<file path="src/rtl/dmem_arbiter.sv">
// dmem_arbiter
// Arbitrates a single-port data memory between the CPU execute stage and a
// DMA/debug loader port. The CPU has priority by default. A starvation counter
// forces a DMA win after STARVE_LIMIT consecutive denied DMA cycles. DMA may
// lock a burst of up to MAX_BURST beats, and the CPU then gets one yield slot.
//
// Optional build macro: ARB_STATS_EN adds saturating 16-bit statistics
// outputs cpu_stall_count and dma_grant_count.
//
// Ports:
//   clk, reset                      clock, synchronous active-high reset
//   cpu_req/we/addr/wdata           CPU request side
//   cpu_gnt, cpu_stall              combinational grant / pipeline stall
//   cpu_rdata, cpu_rvalid           registered read data + 1-cycle valid pulse
//   dma_req/lock/we/addr/wdata      DMA request side
//   dma_gnt                         combinational grant
//   dma_rdata, dma_rvalid           registered read data + 1-cycle valid pulse
//   mem_write/address/datain        to data memory (zero when idle)
//   mem_dataout                     combinational read data from data memory
module dmem_arbiter #(
   parameter int DW           = 8,
   parameter int AW           = 8,
   parameter int MAX_BURST    = 4,
   parameter int STARVE_LIMIT = 3
) (
   input  logic          clk,
   input  logic          reset,
   input  logic          cpu_req,
   input  logic          cpu_we,
   input  logic [AW-1:0] cpu_addr,
   input  logic [DW-1:0] cpu_wdata,
   output logic          cpu_gnt,
   output logic          cpu_stall,
   output logic [DW-1:0] cpu_rdata,
   output logic          cpu_rvalid,
   input  logic          dma_req,
   input  logic          dma_lock,
   input  logic          dma_we,
   input  logic [AW-1:0] dma_addr,
   input  logic [DW-1:0] dma_wdata,
   output logic          dma_gnt,
   output logic [DW-1:0] dma_rdata,
   output logic          dma_rvalid,
   output logic          mem_write,
   output logic [AW-1:0] mem_address,
   output logic [DW-1:0] mem_datain,
   input  logic [DW-1:0] mem_dataout
`ifdef ARB_STATS_EN
   ,
   output logic [15:0]   cpu_stall_count,
   output logic [15:0]   dma_grant_count
`endif
);

   // beat counter gets one spare value so the incremented count never wraps
   localparam int SW = $clog2(STARVE_LIMIT + 1);
   localparam int BW = $clog2(MAX_BURST + 2);
   localparam logic [SW-1:0] STARVE_MAX = SW'(STARVE_LIMIT);
   localparam logic [BW-1:0] BEAT_MAX   = BW'(MAX_BURST);

   typedef enum logic [1:0] {ARB, BURST, YIELD} state_t;

   state_t        state_reg, state_next;
   logic [SW-1:0] starve_cnt_reg, starve_cnt_next;
   logic [BW-1:0] beat_cnt_reg, beat_cnt_next, beat_inc;
   logic [DW-1:0] cpu_rdata_reg, dma_rdata_reg;
   logic          cpu_rvalid_reg, dma_rvalid_reg;

   assign beat_inc = beat_cnt_reg + BW'(1);

   // grant decision and next state
   always_comb begin
      cpu_gnt       = 1'b0;
      dma_gnt       = 1'b0;
      state_next    = state_reg;
      beat_cnt_next = beat_cnt_reg;
      case (state_reg)
         ARB: begin
            dma_gnt = dma_req & (~cpu_req | (starve_cnt_reg >= STARVE_MAX));
            cpu_gnt = cpu_req & ~dma_gnt;
            // the ARB-state grant is the first beat of a locked burst
            if (dma_gnt && dma_lock) begin
               state_next    = BURST;
               beat_cnt_next = BW'(1);
            end
         end
         BURST: begin
            dma_gnt = dma_req;
            // an unlocked request this cycle is still granted, then the burst ends
            if (!dma_req || !dma_lock || (beat_inc >= BEAT_MAX)) begin
               state_next    = cpu_req ? YIELD : ARB;
               beat_cnt_next = '0;
            end else begin
               beat_cnt_next = beat_inc;
            end
         end
         YIELD: begin
            cpu_gnt    = cpu_req;
            state_next = ARB;
         end
         default: begin
            state_next    = ARB;
            beat_cnt_next = '0;
         end
      endcase
   end

   // starvation counter: saturating count of consecutive denied DMA cycles
   always_comb begin
      starve_cnt_next = '0;
      if (dma_req && !dma_gnt) begin
         starve_cnt_next = (starve_cnt_reg >= STARVE_MAX) ? STARVE_MAX
                                                          : starve_cnt_reg + SW'(1);
      end
   end

   // memory mux: idle bus is all zeros
   always_comb begin
      mem_write   = 1'b0;
      mem_address = '0;
      mem_datain  = '0;
      if (cpu_gnt) begin
         mem_write   = cpu_we;
         mem_address = cpu_addr;
         mem_datain  = cpu_wdata;
      end else if (dma_gnt) begin
         mem_write   = dma_we;
         mem_address = dma_addr;
         mem_datain  = dma_wdata;
      end
   end

   always_ff @(posedge clk) begin
      if (reset) begin
         state_reg      <= ARB;
         starve_cnt_reg <= '0;
         beat_cnt_reg   <= '0;
         cpu_rdata_reg  <= '0;
         dma_rdata_reg  <= '0;
         cpu_rvalid_reg <= 1'b0;
         dma_rvalid_reg <= 1'b0;
      end else begin
         state_reg      <= state_next;
         starve_cnt_reg <= starve_cnt_next;
         beat_cnt_reg   <= beat_cnt_next;
         cpu_rvalid_reg <= cpu_gnt & ~cpu_we;
         dma_rvalid_reg <= dma_gnt & ~dma_we;
         if (cpu_gnt && !cpu_we) cpu_rdata_reg <= mem_dataout;
         if (dma_gnt && !dma_we) dma_rdata_reg <= mem_dataout;
      end
   end

   assign cpu_stall  = cpu_req & ~cpu_gnt;
   assign cpu_rdata  = cpu_rdata_reg;
   assign cpu_rvalid = cpu_rvalid_reg;
   assign dma_rdata  = dma_rdata_reg;
   assign dma_rvalid = dma_rvalid_reg;

`ifdef ARB_STATS_EN
   logic [15:0] cpu_stall_count_reg, dma_grant_count_reg;

   always_ff @(posedge clk) begin
      if (reset) begin
         cpu_stall_count_reg <= '0;
         dma_grant_count_reg <= '0;
      end else begin
         if (cpu_stall && (cpu_stall_count_reg != 16'hFFFF))
            cpu_stall_count_reg <= cpu_stall_count_reg + 16'd1;
         if (dma_gnt && (dma_grant_count_reg != 16'hFFFF))
            dma_grant_count_reg <= dma_grant_count_reg + 16'd1;
      end
   end

   assign cpu_stall_count = cpu_stall_count_reg;
   assign dma_grant_count = dma_grant_count_reg;
`endif

endmodule

</file>
<file path="config.mk">
export PLATFORM = asap7
export DESIGN_NAME = dmem_arbiter
export DESIGN_NICKNAME = d
export VERILOG_FILES = /design/src/rtl/dmem_arbiter.sv
export SDC_FILE = /design/constraint.sdc
export NUM_CORES = 1
export LEC_CHECK = 0
export BUFFER_PORTS_ARGS = -buffer_cell BUFx2_ASAP7_75t_R
export CAP_MARGIN = 20
export CORE_UTILIZATION = 47
export CORNER = BC
export CTS_CLUSTER_DIAMETER = 30
export DETAILED_ROUTE_END_ITERATION = 7
export GPL_TIMING_DRIVEN = 0
export PLACE_DENSITY = 0.86
export SYNTH_ARGS = -nofsm -noshare
export SYNTH_HDL_FRONTEND = slang
export SYNTH_SLANG_ARGS = --single-unit
export TNS_END_PERCENT = 30
</file>
<file path="constraint.sdc">
# times in ps, capacitances in fF
create_clock -name clk -period 375 [get_ports clk]
set_input_delay 112.5 -clock clk [delete_from_list [all_inputs] [get_ports clk]]
set_output_delay 112.5 -clock clk [all_outputs]
set_load 3 [all_outputs]
</file>
==> flow_summary.yaml, run 1 <==
timing:
  fmax_ghz: 2.829
  tns_ps: 0
  finalMaxSlewViolations: 0
  fin_crit_ps: 353.5
  slew_headroom: 0.8736
  finalCritPeriodShare: 0.9427
  rsz0062_at_grt: "no"
  clock_skew_ps: 3.745
  hold_viol: 0
  worst_pin_slew_ps: 40.46
  setup_viol: 0
critical_path:
  worstSetupStartpointType: "primary input"
  criticalPathCategory: "primary input to primary output"
  r2r_start: "state_reg[0]"
  arrival_ps: 241
  cp-end-kind: "primary output"
  worst-r2r-cell-count: 6
  cp_max_fo: 10
  worstPathRequired_ps: 263
  r2r_slack_ps: 193
  r2r_end: "dma_rdata[6]"
synthesis:
  ys_warn_count: 1
  synth_cell_types: 20
  synth.net_count: 181
  synth_area_per_cell_um2: 0.1301
  ys_seq_area_frac: 0.4013
  synth_cells: 134
  synth-seq-cells: 24
  synth_area_um2: 17.44
finish:
  diodes: 0
  final_layout_size_suffix_gt1_frac: 0.5339
  nNetsFinal: 269
  area_delta_synth_final_pct: 43.73
  stdcell_count: 265
clock_network:
  cts_buffers: 3
  clkLatencyLatePin_ps: 37
  clk_pin_slew_ps: 33
  clock_sinks: 24
  post_cts_resized: 0
  holdBufCountCts: 0
  htree_levels: 1
  clockBufferDepth: 2
  cts_root_buffer: "BUFx2"
  postCtsSetupRepairBufs: 0
  tritoncts: "done"
floorplanning:
  die_y_um: 8.091
  top_level_ports: 85
  core_um2: 35.93
  dieArea_um2: 65.46
  rows: 22
  die_x_um: 8.091
  initial_core_util: 0.4854
detailed_routing:
  drc_errors: 0
  num_vias: 1561
  drtPass1Iterations: 3
  drt-initial-drc-count: 26
  via_per_inst: 5.891
  ant_nets: 0
  drt_wl_total_um: 420
  wire_per_inst_um: 1.585
min_path:
  hold_path.class: "register to register"
  whs_path_depth: 1
  min_to: "beat_cnt_reg[1]"
  holdCritStartpoint: "beat_cnt_reg[1]"
power:
  powerDensity_nw_per_um2: 8561
  p_leak_nw: 13.95
  ir_worst_vdd_uv: 2761
placement:
  dp_cells: 261
  place.gp.congestion: 0.5342
  hpwlAfterDp_um: 350
  portBuffers: 83
global_routing:
  grt_pass1_vias: 1512
  grt_pass1_wl_um: 666
  grt_overflow: 0
  track_usage: 0.07908
  grt_max_degree: 15
run:
  cap_violations: 0
status:
  status: "complete, no violations"
[final cells by class]
| class | instances | area [um2] |
|---|---|---|
| Buffer | 8 | 0.8165 |
| Clock buffer | 3 | 0.2187 |
| Clock inverter | 1 | 0.07290 |
| Tap cell | 44 | 1.283 |
| Timing Repair Buffer | 83 | 6.051 |
| Inverter | 23 | 1.006 |
| Sequential cell | 24 | 6.998 |
| Multi-Input combinational cell | 79 | 8.617 |
| Fill cell | 215 | 10.86 |
[power by group]
part	leakage (nW)	switching (mW)	internal, mW
clock network	0.179	0.0314	0.0126
logic	9.86	0.0308	0.0327
registers	3.91	0.00438	0.103
[stage by stage]
stage / area [um2] / hold slack (ps) / utilization / power (mW) / worst slack (ps)
2_1_floorplan: 17.44 / 39.96 / - / 0.1483 / 54.18
3_3_place_gp: 24.77 / 41.02 / 0.6895 / 0.1742 / 21.49
3_5_place_dp: 24.77 / 41.51 / 0.6895 / 0.1744 / 21.64
4_1_cts: 25.06 / 43.56 / 0.6976 / 0.2151 / 21.57
5_1_grt: 25.06 / 45.45 / 0.6976 / 0.2196 / 16.62
6_report: 25.06 / 43.75 / 0.6976 / 0.2146 / 21.47
[cell families after synthesis]
kind of cell,synth area share
flops,0.4013
simple gates,0.1622
compound gates,0.3319
buf+inv,0.1045
[worst max-delay path, stage by stage]
cell     delay, ps
BUFx2           15
OA211x2         30
NOR2x1          21
BUFx2           26
AO22x1          17
BUFx2           17
[worst max path at each step]
stage | start | to | cells after the start
after floorplan | cpu_req | mem_address[0] | 4
after global placement | cpu_req | mem_address[3] | 6
after detailed placement | cpu_req | mem_address[3] | 6
after CTS | cpu_req | mem_address[3] | 6
after global routing | cpu_req | mem_address[3] | 6
final | cpu_req | mem_address[1] | 6
[layer usage]
metal | GRT usage | wire length, um | vias up
M1 | - | - | 635
M2 | 0.1547 | 134 | 732
M7 | 0 | 0 | -
M4 | 0.03933 | 43 | 68
M6 | 0 | 0 | 0
M5 | 0.05701 | 62 | 0
M3 | 0.1419 | 180 | 126
[synthesized netlist by cell type]
library cell / instances / area [um2]
NOR2x1: 4 / 0.3499
NAND2x1: 20 / 1.750
AND2x2: 2 / 0.1750
OR3x1: 3 / 0.2624
BUFx3: 1 / 0.08748
DFFHQNx1: 24 / 6.998
INVx1: 23 / 1.006
OA211x2: 18 / 2.100
OR2x2: 1 / 0.08748
OA21x2: 1 / 0.1021
AO21x1: 4 / 0.3499
AO22x1: 16 / 2.100
AND5x1: 1 / 0.1166
AOI221x1: 1 / 0.2041
AND3x1: 1 / 0.08748
AOI21x1: 5 / 0.5832
BUFx2: 4 / 0.2916
BUFx6f: 3 / 0.4374
OAI21x1: 1 / 0.1166
AO211x2: 1 / 0.2333
[cells in the final DEF, fill, tap and decap left out]
cell	count
OAI21x1	1
OR3x1	3
AOI221x1	1
AND5x1	1
AO21x1	4
AND2x2	2
AOI21x1	5
OR2x2	1
AO22x1	16
AO211x2	1
BUFx3	1
BUFx2	90
OA211x2	18
INVx1	23
NAND2x1	20
DFFHQNx1	24
NOR2x1	4
AND3x1	1
OA21x2	1
BUFx6f	3
INVx3	1
Power figures use the tool's default switching activity.
==> inputs of run 2 (changes only) <==
- CELL_PAD_IN_SITES_DETAIL_PLACEMENT: not set -> 1
- CELL_PAD_IN_SITES_GLOBAL_PLACEMENT: not set -> 1
- CORE_UTILIZATION: 47 -> 34
==> flow_summary.yaml, run 2 (synthesis gave the netlist of run 1 again) <==
power:
  internal-power_mw: 0.1480
  powerDensity_nw_per_um2: 8425
  p_sw_mw: 0.06512
  p_comb_frac: 0.298
  ir_worst_vdd_uv: 2090
  p_leak_nw: 13.95
  p_sw_frac: 0.3056
  clkPwrFrac: 0.200
  power_frac_seq: 0.503
timing:
  setup_viol: 0
  slew_headroom: 0.8739
  worst_pin_slew_ps: 40.36
  finalMaxSlewViolations: 0
  fmax_ghz: 2.816
  hold_viol: 0
  fin_crit_ps: 355.2
  finalCritPeriodShare: 0.9471
  fin_ws_ps: 19.82
  clock_skew_ps: 4.473
  rsz0062_at_grt: "no"
  tns_ps: 0
finish:
  final_util: 0.5055
  area_delta_synth_final_pct: 45.06
  fin_area_um2: 25.30
  stdcell_count: 273
  final_layout_size_suffix_gt1_frac: 0.5339
  final_common_cell: "BUFx2"
  nNetsFinal: 269
  final-seq-area_um2: 6.998
  multiInputGateArea_um2: 8.617
  diodes: 0
  layout_common_cells: "90 x BUFx2, 24 x DFFHQNx1, 23 x INVx1"
  fillCellCount: 388
critical_path:
  worst_path_most_repeated_cell: "BUFx2"
  worstPathRequired_ps: 263
  slowest_delay_ps: 31
  cp-startpoint: "cpu_req"
  cpLargestDelayFamily: "buffers and inverters"
  slowest_stage: "OA211x2"
  r2r_end: "dma_rdata[6]"
  crit_chain: "BUFx2 > OA211x2 > NOR2x1 > BUFx2 > AO22x1 > BUFx2"
  r2r_start: "state_reg[0]"
  arrival_ps: 243
  cp-end-kind: "primary output"
  crit_cells: 6
  worstSetupStartpointType: "primary input"
  r2r_slack_ps: 191
  path_buf_inv: 3
  cp_max_fo: 10
  criticalPathCategory: "primary input to primary output"
  worst-r2r-cell-count: 6
placement:
  portBuffers: 83
  dp_slack_ps: 19.93
  place.gp.congestion: 0.5157
  hpwlAfterDp_um: 381.7
  dp_cells: 269
  placed_area_um2: 25.00
floorplanning:
  rows: 26
  die_x_um: 9.161
  die_y_um: 9.161
  initial_core_util: 0.3485
  top_level_ports: 85
  core_um2: 50.04
  dieArea_um2: 83.92
global_routing:
  grt_pass1_wl_um: 738
  grt_pass1_vias: 1582
  grt_max_degree: 15
  track_usage: 0.06623
  grt_overflow: 0
clock_network:
  post_cts_resized: 0
  tritoncts: "done"
  clockBufferDepth: 2
  holdBufCountCts: 0
  clk_pin_slew_ps: 32
  clock_sinks: 24
  clkLatencyLatePin_ps: 37
  cts_buffers: 3
  htree_levels: 1
  postCtsSetupRepairBufs: 0
  cts_root_buffer: "BUFx2"
detailed_routing:
  num_vias: 1550
  drt_wl_total_um: 443
  ant_nets: 0
  drc_errors: 0
  drtPass1Iterations: 3
  via_per_inst: 5.678
  drt-initial-drc-count: 14
  wire_per_inst_um: 1.623
min_path:
  hold_path.class: "register to register"
  whs_path_depth: 1
  holdCritStartpoint: "beat_cnt_reg[1]"
  min_to: "beat_cnt_reg[1]"
status:
  status: "complete, no violations"
run:
  cap_violations: 0
-- run 2: cell counts in the layout (fill, tap and decap cells not counted) --
Identical to the previous run, type by type.
-- run 2: stage by stage --
step	total power, mW	hold WS [ps]
after global routing	0.2200	45.28
after global placement	0.1744	41.79
final	0.2131	43.58
after CTS	0.2148	43.98
after detailed placement	0.1749	41.77
after floorplan	0.1483	39.96
-- run 2: final cells by class --
type	count	share of cell area
Clock inverter	1	0.002882
Multi-Input combinational cell	79	0.3406
Clock buffer	3	0.008646
Timing Repair Buffer	83	0.2392
Tap cell	52	0.05994
Buffer	8	0.03228
Inverter	23	0.03977
Sequential cell	24	0.2767
-- run 2: worst max-delay path by stage --
stage	to	slack [ps]
after floorplan	mem_address[0]	54
after global placement	mem_address[5]	21
after detailed placement	mem_datain[4]	20
after CTS	mem_datain[4]	20
after global routing	mem_datain[4]	15
final	mem_datain[4]	20
-- run 2: worst reg2reg max path, stage by stage (launching register included) --
cell and delay (ps):
DFFHQNx1 53, OA211x2 36, OR3x1 23, BUFx6f 17, BUFx6f 18, NAND2x1 8
OA211x2 20
-- run 2: metal layers --
layer  GRT usage  wire length [um]
M2        0.1445               176
M3        0.1141               183
M4       0.03736                49
M5       0.03053                33
M6             0                 0
M7             0                 0
-- run 2: power by group through the flow --
stage | clock, mW | combinational [mW] | sequential [mW]
after floorplan | 0 | 0.0380 | 0.110
after global placement | 0 | 0.0636 | 0.111
after detailed placement | 0 | 0.0641 | 0.111
after CTS | 0.0434 | 0.0642 | 0.107
after global routing | 0.0458 | 0.0666 | 0.108
final | 0.0426 | 0.0634 | 0.107
==> inputs of run 3 (changes only) <==
- ABC_AREA: not set -> 1
- CORE_ASPECT_RATIO: not set -> 1.5
- CORE_UTILIZATION: 34 -> 38
- PLACE_DENSITY: 0.86 -> 0.88
==> flow_summary.yaml, run 3 <==
detailed_routing:
  num_vias: 1811
  drtPass1Iterations: 2
  drt_wl_total_um: 534
  ant_nets: 0
  via_per_inst: 5.677
  wire_per_inst_um: 1.674
  drt-initial-drc-count: 21
  drc_errors: 0
power:
  p_sw_mw: 0.07507
  total_power_mw: 0.2242
  power_frac_seq: 0.460
  internal-power_mw: 0.1491
  p_leak_nw: 16.38
  powerDensity_nw_per_um2: 7442
  ir_worst_vdd_uv: 1319
  clkPwrFrac: 0.217
  p_comb_frac: 0.322
  p_sw_frac: 0.3348
floorplanning:
  dieArea_um2: 92.38
  die_x_um: 8.188
  initial_core_util: 0.3862
  die_y_um: 11.28
  core_um2: 56.51
  rows: 34
  top_level_ports: 85
timing:
  clock_skew_ps: 2.544
  tns_ps: 0
  fin_ws_ps: 21.11
  slew_headroom: 0.7646
  hold_viol: 0
  finalMaxSlewViolations: 0
  finalCritPeriodShare: 0.9437
  worst_pin_slew_ps: 75.33
  rsz0062_at_grt: "no"
  fin_crit_ps: 353.9
  setup_viol: 0
  hold_ws_ps: 45.28
  fmax_ghz: 2.826
clock_network:
  holdBufCountCts: 0
  htree_levels: 1
  cts_buffers: 3
  tritoncts: "done"
  post_cts_resized: 0
  postCtsSetupRepairBufs: 0
  clockBufferDepth: 2
  cts_root_buffer: "BUFx2"
  clkLatencyLatePin_ps: 37
  clk_pin_slew_ps: 31
  clock_sinks: 24
critical_path:
  setup.worst_path.end: "mem_write"
  cp-startpoint: "dma_req"
  worst-r2r-cell-count: 6
  cp_max_fo: 10
  path_buf_inv: 4
  arrival_ps: 241
  worstSetupStartpointType: "primary input"
  crit_chain: "BUFx2 > NAND2x2 > INVx4 > AOI21x1 > BUFx12f > OA21x2 > BUFx2"
  crit_cells: 7
  cp-end-kind: "primary output"
  worstPathRequired_ps: 263
  r2r_slack_ps: 203
  slowest_delay_ps: 28
  slowest_stage: "AOI21x1"
  r2r_end: "cpu_rdata[2]"
  criticalPathCategory: "primary input to primary output"
  r2r_start: "state_reg[1]"
  worst_path_most_repeated_cell: "BUFx2"
  cpLargestDelayFamily: "buffers and inverters"
placement:
  place.gp.congestion: 0.5489
  hpwlAfterDp_um: 462.8
  portBuffers: 82
  placed_area_um2: 29.79
  dp_slack_ps: 21.07
global_routing:
  grt_overflow: 0
  grt_pass1_vias: 1848
  track_usage: 0.07261
  grt_pass1_wl_um: 851
  grt_max_degree: 14
synthesis:
  yosysMostFrequentCell: "INVx1"
  synth_top_area_cell: "DFFHQNx1"
  synth_area_per_cell_um2: 0.1323
  synth_cells: 165
  ys_warn_count: 1
  synth-seq-cells: 24
  ys.flop_type: "DFFHQNx1"
  synth_top_area_share: 0.3206
  async_reset_ff_frac: 0
  synth_top_cells_by_area: "DFFHQNx1 32%, NAND3x1 12%, OAI21x1 12%, AOI21x1 11%, AO22x1 9.6%"
  synth.net_count: 212
  ys_top_cells_by_count: "26 x INVx1, 24 x DFFHQNx1, 22 x OAI21x1, 21 x AOI21x1"
  ys_seq_area_frac: 0.3206
  synth_area_um2: 21.83
  synth_cell_types: 22
finish:
  area_delta_synth_final_pct: 38.01
  layout_common_cells: "89 x BUFx2, 26 x INVx1, 24 x DFFHQNx1"
  fin_area_um2: 30.12
  diodes: 0
  final_layout_size_suffix_gt1_frac: 0.4143
  nNetsFinal: 299
  fillCellCount: 434
  final_common_cell: "BUFx2"
min_path:
  whs_path_depth: 3
  hold_path.class: "register to register"
run:
  cap_violations: 0
status:
  status: "complete, no violations"
-- run 3: cell count changes in the layout (fill, tap and decap cells not counted), sizes merged, moves of 2 or more --
cell	previous run	this run
AND4	0	3
AO21	4	0
AOI21	5	21
INV	24	29
NAND2	20	10
NAND3	0	16
NOR2	4	8
OA211	18	0
OAI21	1	22
OR3	3	1
-- run 3: final cells by class --
class,instances,area (um2),area share
flip-flops and latches,24,6.998,0.2323
multi-input cells,104,12.50,0.4148
well taps,68,1.983,0.06583
inverters,29,1.341,0.04453
plain buffers,8,0.9914,0.03291
clock buffers,4,0.3353,0.01113
repair buffers,82,5.978,0.1985
-- run 3: power groups by stage --
stage | sequential, mW | clock [mW] | combinational (mW)
after floorplan | 0.107 | 0 | 0.0465
after CTS | 0.103 | 0.0490 | 0.0730
after global routing | 0.103 | 0.0512 | 0.0757
final | 0.103 | 0.0487 | 0.0723
after detailed placement | 0.107 | 0 | 0.0728
after global placement | 0.107 | 0 | 0.0723
-- run 3: per-stage QoR --
step / util / instances
final: 0.5330 / 319
after global routing: 0.5330 / 319
after CTS: 0.5330 / 319
after detailed placement: 0.5271 / 315
after global placement: 0.5271 / 315
after floorplan: - / 165
-- run 3: worst register-to-register path: cells and delay by family (launching register included) --
family	cells	stage delay, ps
AO/OA/AOI/OAI	2	38
buffers and inverters	2	32
flip-flops	1	58
AND/OR/NAND/NOR	2	38
-- run 3: layer usage --
metal,vias up,GRT usage,routed length [um]
M1,730,-,-
M2,921,0.1330,172
M3,100,0.1613,265
M4,60,0.02700,42
M5,0,0.03181,54
M6,0,0,0
M7,-,0,0
-- run 3: worst min path at each step --
| stage | startpoint | slack, ps | endpoint |
|---|---|---|---|
| after floorplan | beat_cnt_reg[0] | 49 | state_reg[0] |
| after detailed placement | cpu_rdata[3] | 44 | cpu_rdata[3] |
| after global routing | cpu_rdata[7] | 48 | cpu_rdata[7] |
| after global placement | cpu_rdata[6] | 43 | cpu_rdata[6] |
| after CTS | cpu_rdata[3] | 46 | cpu_rdata[3] |
| final | dma_rdata[2] | 45 | dma_rdata[2] |
-- run 3: cells by family (layout without fill, tap and decap cells) --
logic type      after synthesis  count (layout)  synth area share
compound gates               60              60            0.3307
buf+inv                      37             123            0.1069
xor+xnor                      1               1          0.007348
simple gates                 43              43            0.2345
flops                        24              24            0.3206
